File: config.mk
export PLATFORM = ihp-sg13g2
export DESIGN_NAME = encoder_position_tracker
export DESIGN_NICKNAME = d
export VERILOG_FILES = /design/src/rtl/encoder_position_tracker.sv
export SDC_FILE = /design/constraint.sdc
export NUM_CORES = 1
export LEC_CHECK = 0
export ABC_CLOCK_PERIOD_IN_PS = 1300
export BUFFER_PORTS_ARGS = -buffer_cell sg13g2_buf_2
export CELL_PAD_IN_SITES_DETAIL_PLACEMENT = 1
export CELL_PAD_IN_SITES_GLOBAL_PLACEMENT = 1
export CORE_UTILIZATION = 43
export DETAILED_ROUTE_END_ITERATION = 8
export PLACE_DENSITY_LB_ADDON = 0.1
export SKIP_LAST_GASP = 1
export SYNTH_ARGS = -nofsm -noshare
export SYNTH_HDL_FRONTEND = slang
export SYNTH_SLANG_ARGS = --single-unit
export TNS_END_PERCENT = 20
File: constraint.sdc
create_clock -name clk -period 1.3 [get_ports clk]
set_input_delay 0.13 -clock clk [delete_from_list [all_inputs] [get_ports clk]]
set_output_delay 0.13 -clock clk [all_outputs]
set_load 0.02 [all_outputs]
File: src/rtl/encoder_position_tracker.sv
// rtl/encoder_position_tracker.sv - quadrature direction to position/velocity tracker
// Optional macro ENCODER_POS_SAT_EN: saturate pos instead of wrapping.
module encoder_position_tracker #(
    parameter int POS_W      = 16,
    parameter int VEL_W      = 8,
    parameter int WIN_CYCLES = 1000
) (
    input  logic             clk,
    input  logic             rst_n,
    input  logic [1:0]       dir,
    input  logic             clear,
    output logic [POS_W-1:0] pos,
    output logic [VEL_W-1:0] vel,
    output logic             vel_valid,
    output logic             err
);

    localparam int CNT_W = (WIN_CYCLES > 2) ? $clog2(WIN_CYCLES) : 1;

    localparam logic [POS_W-1:0]        POS_ONE = {{(POS_W-1){1'b0}}, 1'b1};
    localparam logic [CNT_W-1:0]        CNT_ONE = {{(CNT_W-1){1'b0}}, 1'b1};
    localparam logic [CNT_W-1:0]        CNT_LAST = CNT_W'(WIN_CYCLES - 1);
    localparam logic signed [VEL_W:0]   ACC_ONE = {{VEL_W{1'b0}}, 1'b1};
    localparam logic signed [VEL_W:0]   ACC_MAX = {1'b0, {VEL_W{1'b1}}};
    localparam logic signed [VEL_W:0]   ACC_MIN = {1'b1, {VEL_W{1'b0}}};
    localparam logic signed [VEL_W:0]   VEL_MAX = {2'b00, {(VEL_W-1){1'b1}}};
    localparam logic signed [VEL_W:0]   VEL_MIN = {2'b11, {(VEL_W-1){1'b0}}};

    typedef enum logic [1:0] {
        S_IDLE = 2'b00,
        S_FWD  = 2'b01,
        S_REV  = 2'b10
    } state_t;

    state_t                  r_state;
    logic [POS_W-1:0]        r_pos;
    logic [VEL_W-1:0]        r_vel;
    logic                    r_vel_valid;
    logic                    r_err;
    logic signed [VEL_W:0]   r_acc;
    logic [CNT_W-1:0]        r_win;

    logic                    w_illegal;
    logic                    w_up;
    logic                    w_dn;
    logic                    w_close;
    logic signed [VEL_W:0]   w_acc_next;
    logic [VEL_W-1:0]        w_vel_sat;
    logic [POS_W-1:0]        w_pos_next;

    // A step is an entry into FWD or REV; dir==11 matches neither.
    assign w_illegal = (dir == 2'b11);
    assign w_up      = (dir == 2'b01) && (r_state != S_FWD);
    assign w_dn      = (dir == 2'b10) && (r_state != S_REV);
    assign w_close   = (r_win == CNT_LAST);

    always_comb begin
        w_acc_next = r_acc;
        if (w_up && (r_acc != ACC_MAX)) begin
            w_acc_next = r_acc + ACC_ONE;
        end else if (w_dn && (r_acc != ACC_MIN)) begin
            w_acc_next = r_acc - ACC_ONE;
        end
    end

    always_comb begin
        w_vel_sat = w_acc_next[VEL_W-1:0];
        if (w_acc_next > VEL_MAX) begin
            w_vel_sat = VEL_MAX[VEL_W-1:0];
        end else if (w_acc_next < VEL_MIN) begin
            w_vel_sat = VEL_MIN[VEL_W-1:0];
        end
    end

`ifdef ENCODER_POS_SAT_EN
    localparam logic [POS_W-1:0] POS_MAX = {1'b0, {(POS_W-1){1'b1}}};
    localparam logic [POS_W-1:0] POS_MIN = {1'b1, {(POS_W-1){1'b0}}};

    always_comb begin
        w_pos_next = r_pos;
        if (w_up && (r_pos != POS_MAX)) begin
            w_pos_next = r_pos + POS_ONE;
        end else if (w_dn && (r_pos != POS_MIN)) begin
            w_pos_next = r_pos - POS_ONE;
        end
    end
`else
    always_comb begin
        w_pos_next = r_pos;
        if (w_up) begin
            w_pos_next = r_pos + POS_ONE;
        end else if (w_dn) begin
            w_pos_next = r_pos - POS_ONE;
        end
    end
`endif

    always_ff @(posedge clk or negedge rst_n) begin
        if (!rst_n) begin
            r_state     <= S_IDLE;
            r_pos       <= '0;
            r_vel       <= '0;
            r_vel_valid <= 1'b0;
            r_err       <= 1'b0;
            r_acc       <= '0;
            r_win       <= '0;
        end else if (clear) begin
            r_state     <= S_IDLE;
            r_pos       <= '0;
            r_vel_valid <= 1'b0;
            r_acc       <= '0;
            r_win       <= '0;
        end else begin
            if (w_illegal) begin
                r_err <= 1'b1;
            end else begin
                r_state <= state_t'(dir);
            end
            r_pos <= w_pos_next;
            // The closing cycle's own step is folded into the reported window.
            if (w_close) begin
                r_vel       <= w_vel_sat;
                r_vel_valid <= 1'b1;
                r_acc       <= '0;
                r_win       <= '0;
            end else begin
                r_vel_valid <= 1'b0;
                r_acc       <= w_acc_next;
                r_win       <= r_win + CNT_ONE;
            end
        end
    end

    assign pos       = r_pos;
    assign vel       = r_vel;
    assign vel_valid = r_vel_valid;
    assign err       = r_err;

endmodule
# After elaboration in Yosys (flattened, before gate mapping)
# Cells that the tools add are included.
# totals
reg_bits,47
latchBits,0
mem_bits_rw,0
romBits,0
out_inout_bits,26
word_cells,46
n_memories,0
# op_classes
add_sub_neg,5
n_mul,0
n_div,0
n_lt_le_gt_ge,2
eq_ne,9
shifts,0
mux,15
bitwise,1
n_reduce_logical,7
# ops
op,count
2-to-1 mux 16 bit,3
2-to-1 mux 9 bit,4
2-to-1 mux 10 bit,2
"inequality test 9 bit, second input constant",2
"adder 16 x 1 -> 16 bit, second input constant",1
2-to-1 mux 8 bit,2
"subtractor 16 x 1 -> 16 bit, second input constant",1
"adder 10 x 1 -> 10 bit, second input constant",1
"equality test 10 bit, second input constant",1
"adder 9 x 2 -> 9 bit, second input constant",1
"greater-than comparator 9 x 8 -> 1 bit, second input constant",1
"< comparator 9 x 8 -> 1 bit, second input constant",1
"subtractor 9 x 2 -> 9 bit, second input constant",1
"equality test 2 bit, second input constant",2
logical AND 1 bit,4
2-to-1 mux 2 bit,2
"inequality test 2 bit, second input constant",2
AND reduction 2 bit,2
nonzero test 3 bit,1
"equality test 2 x 1 -> 1 bit, second input constant",1
2-to-1 mux 1 bit,2
"inequality test 2 x 1 -> 1 bit, second input constant",1
NOT 1 bit,1

# Depth between registers and ports, before layout
# logic_depth
word_depth,8
ltp_mapped,9
ltp_nobuf,7

# Worst setup path before layout
# No wires, ideal clock.
# synth_path
path_kind,register to register
startpoint,register r_acc[2]
endpoint,register r_vel[5] (netlist: vel[5])
setup_time_ns,0.127
t_arrival_ns,1.196
required_time_ns,1.173
path_slack_ns,-0.023
path_stages_with_launch,10
path_cell_list,dfrbpq_1 buf_8 or4_1 nor4_2 a22oi_1 a22oi_1 buf_4 buf_16 a21oi_1 o21ai_1
# synth_between
elab_chain_cells,7
# synth_lines
element,line,rtl
"start, declared",40,logic signed [VEL_W:0] r_acc;
"start signal, assigned",128,r_acc <= w_acc_next;
branches (longest 3 deep; another with subtractor 9 x 2 -> 9 bit),-,
2-to-1 mux 9 bit (*),59,if (w_up && (r_acc != ACC_MAX)) begin
< comparator 9 x 8 -> 1 bit,70,end else if (w_acc_next < VEL_MIN) begin
2-to-1 mux 8 bit,70,
2-to-1 mux 8 bit (*),68,if (w_acc_next > VEL_MAX) begin
"end signal, assigned",122,r_vel <= w_vel_sat;
"end, declared",37,logic [VEL_W-1:0] r_vel;
# Every way passes the cells marked *.
# A chain may end at the register's enable or synchronous reset.

# Worst setup path in the final report
# layout_path
startpoint,register r_acc[4]
endpoint,register r_vel[3] (netlist: vel[3])
# The elaborated chain is that of the path after synthesis.

==> metrics <==
max-fanout violation count 0; TritonCTS Buffers 9; CP required 1.40 ns; Final TNS setup -0.145 ns; Setup WS post-layout -0.0358 ns; RSZ-0062 raised after global routing true; r2r worst-path depth 8; worst path arrival time 1.44 ns; final std cells w/o fill 440; Metal2 Routed Length 6270 um; Metal3 wire length 4170 um; Vias/cell 6.02; pins over their slew limit 0; Yosys reg bits 47; fin crit share 103%; max_cap viols 0; reg2reg setup slack -0.04 ns; final layout net count 446; Slew headroom 89.9%; worst flop-to-flop path endpoint vel[3]$_DFFE_PN0P_; Gate Count Post-Synth 314; Worst Path Max Fanout 7; die area 20500 um2; DR DRC count 0; predominant post-synthesis flop cell dfrbpq_1; synth unique cells 37; Tapcells 0; Clock Root Buffer buf_4; post-synthesis sequential area ratio 45.8%; Ys Warns 1; drt total wl 10700 um; gr ovfl total 0; port bufs 30; Cells after DPL 419; I/O pins 31; Vias 2649; Initial DRC Count 200; Mean Syn Cell Area 16.0 um2; final hold slack 0.0754 ns; hold buffer count at cts 0; Die Height 143 um; drt wl/cell 24.4 um; Total GRT Usage 7.30%; Starting Density 44.2%; share of layout cells above drive strength 1 20.5%; Die Wd 143 um; critical setup path kind reg -> reg; final setup vio count 9; Final Cell Area 6170 um2; CTS tree built; DP Wirelength 8270 um; # clock sinks 47; initial antenna violation count 0; Max Fclk 749 MHz; largest net degree at the start of global routing 9; routability cong. 0.483; Post-Route Skew 0.00573 ns; Clock transition at path regs 0.05 ns; DRT Pass-1 Iters 4; Area Overhead vs Synth 22.7%; LEAKAGE 308 nW; failing checks negative setup slack; Worst Tran Pin Value 0.252 ns; vias in the first global route 2767; area of the mapped netlist 5030 um2; Worst Setup SP r_acc[4]$_DFF_PN0_; Pwr Density 585 nW/um2; Final Critical Period 1.34 ns; CP endpoint kind flip-flop; HP Start clear; Min-Delay Endpoint pos[7]$_DFFE_PN0P_; # rows 28; Clock Path Buffers 2; clock latency on the worst-skew pair 0.23 ns; Hold Crit Depth 2; ANT nets after route 0; Metal4 WL post-DR 256 um; syn_nets 319; crit start category flip-flop; Max VDD drop 6.15 mV; H-tree Lvls 3; RR Startpoint r_acc[4]$_DFF_PN0_; Max Used Layer Metal5; Worst Hold Class in -> reg; Placed Area 5860 um2; status finished, violations left; core area 11400 um2; diode count 0; first-pass GRT wire length 17000 um; final hold vios 0
worst max-delay path, stage by stage, from the launching register on:
cell	delay, ns
dfrbpq_1	0.19
buf_2	0.12
nand4_1	0.12
or2_1	0.19
buf_1	0.10
a22oi_1	0.10
xnor2_1	0.20
a21oi_2	0.10
o21ai_1	0.10
cells in the final DEF (no fill, tap or decap), types with 13 or more instances in the layout:
master    Yosys  routed
dfrbpq_1     47      38
a22oi_1      13      13
o21ai_1      24      24
nand2_1      26      25
and2_1       19      18
buf_1         4      75
inv_1        15      16
buf_2         0      43
nor2_1       38      37
metrics by stage:
step	util [%]	power, W	setup slack [ns]
final	54.3	0.00361	-0.0358
after global routing	54.3	0.00377	-0.132
after CTS	53.3	0.00359	-0.0206
after detailed placement	51.5	0.00300	-0.0964
after global placement	51.5	0.00298	-0.0596
after floorplan	-	0.00270	-0.0231
area by class of cell:
type | instances | area [um2]
Inverter | 15 | 81.6
Clock buffer | 9 | 131
Clock inverter | 1 | 5.44
Timing Repair Buffer | 126 | 1100
Fill cell | 822 | 5210
Sequential cell | 47 | 2320
Multi-Input combinational cell | 242 | 2540
sequential cells by signal, indices dropped and copies added, names as in the netlist:
register,cells
err,1
pos,16
r_acc,9
r_state,2
r_win,10
vel,8
vel_valid,1
metal layers:
metal	track usage, %	up-vias
Metal1	-	1386
Metal5	0	-
Metal4	0	2
Metal3	10.3	52
Metal2	20.0	1209
cells in the mapped netlist (all sizes together) (6+ instances only):
library cell	n	area [um2]
xor2	12	174
o21ai	24	218
xnor2	11	160
nor2b	11	103
a22oi	13	141
nand3	9	81.6
a21oi	13	145
buf	10	156
inv	15	81.6
and3	8	102
nor4	6	76.2
nand4	10	109
nand2	26	189
nor2	39	287
nand2b	6	59.9
and2	19	172
nor3	8	79.8
dfrbpq	47	2300
cells by family (layout without fill, tap and decap cells):
logic type,Yosys count,after routing,share of synthesized area (%)
AND/OR/NAND/NOR,156,156,28.5
AO/OA/AOI/OAI,58,58,12.2
flip-flops,47,47,45.8
buffers and inverters,25,151,4.72
XOR/XNOR,23,23,6.63
multiplexers,5,5,2.20
how the worst max path moves through the flow:
stage / depth (start not counted) / end
CTS: 9 / vel[0]$_DFFE_PN0P_
global placement: 8 / vel[4]$_DFFE_PN0P_
floorplan: 9 / vel[5]$_DFFE_PN0P_
global route: 8 / vel[3]$_DFFE_PN0P_
detailed placement: 8 / vel[5]$_DFFE_PN0P_
finish: 8 / vel[3]$_DFFE_PN0P_
power breakdown:
group	internal [W]	switching (W)
Combinational	0.000401	0.000464
Sequential	0.00210	0.0000698
Clock	0.000257	0.000319
Total	0.00276	0.000853
repair_timing:
action | 4_1_cts | 5_1_grt
gates resized for setup | 7 | 19
setup buffers | 5 | 6
pin swaps | 7 | 9
setup endpoints to repair | 19 | 25
(Power assumes the default switching activity.)
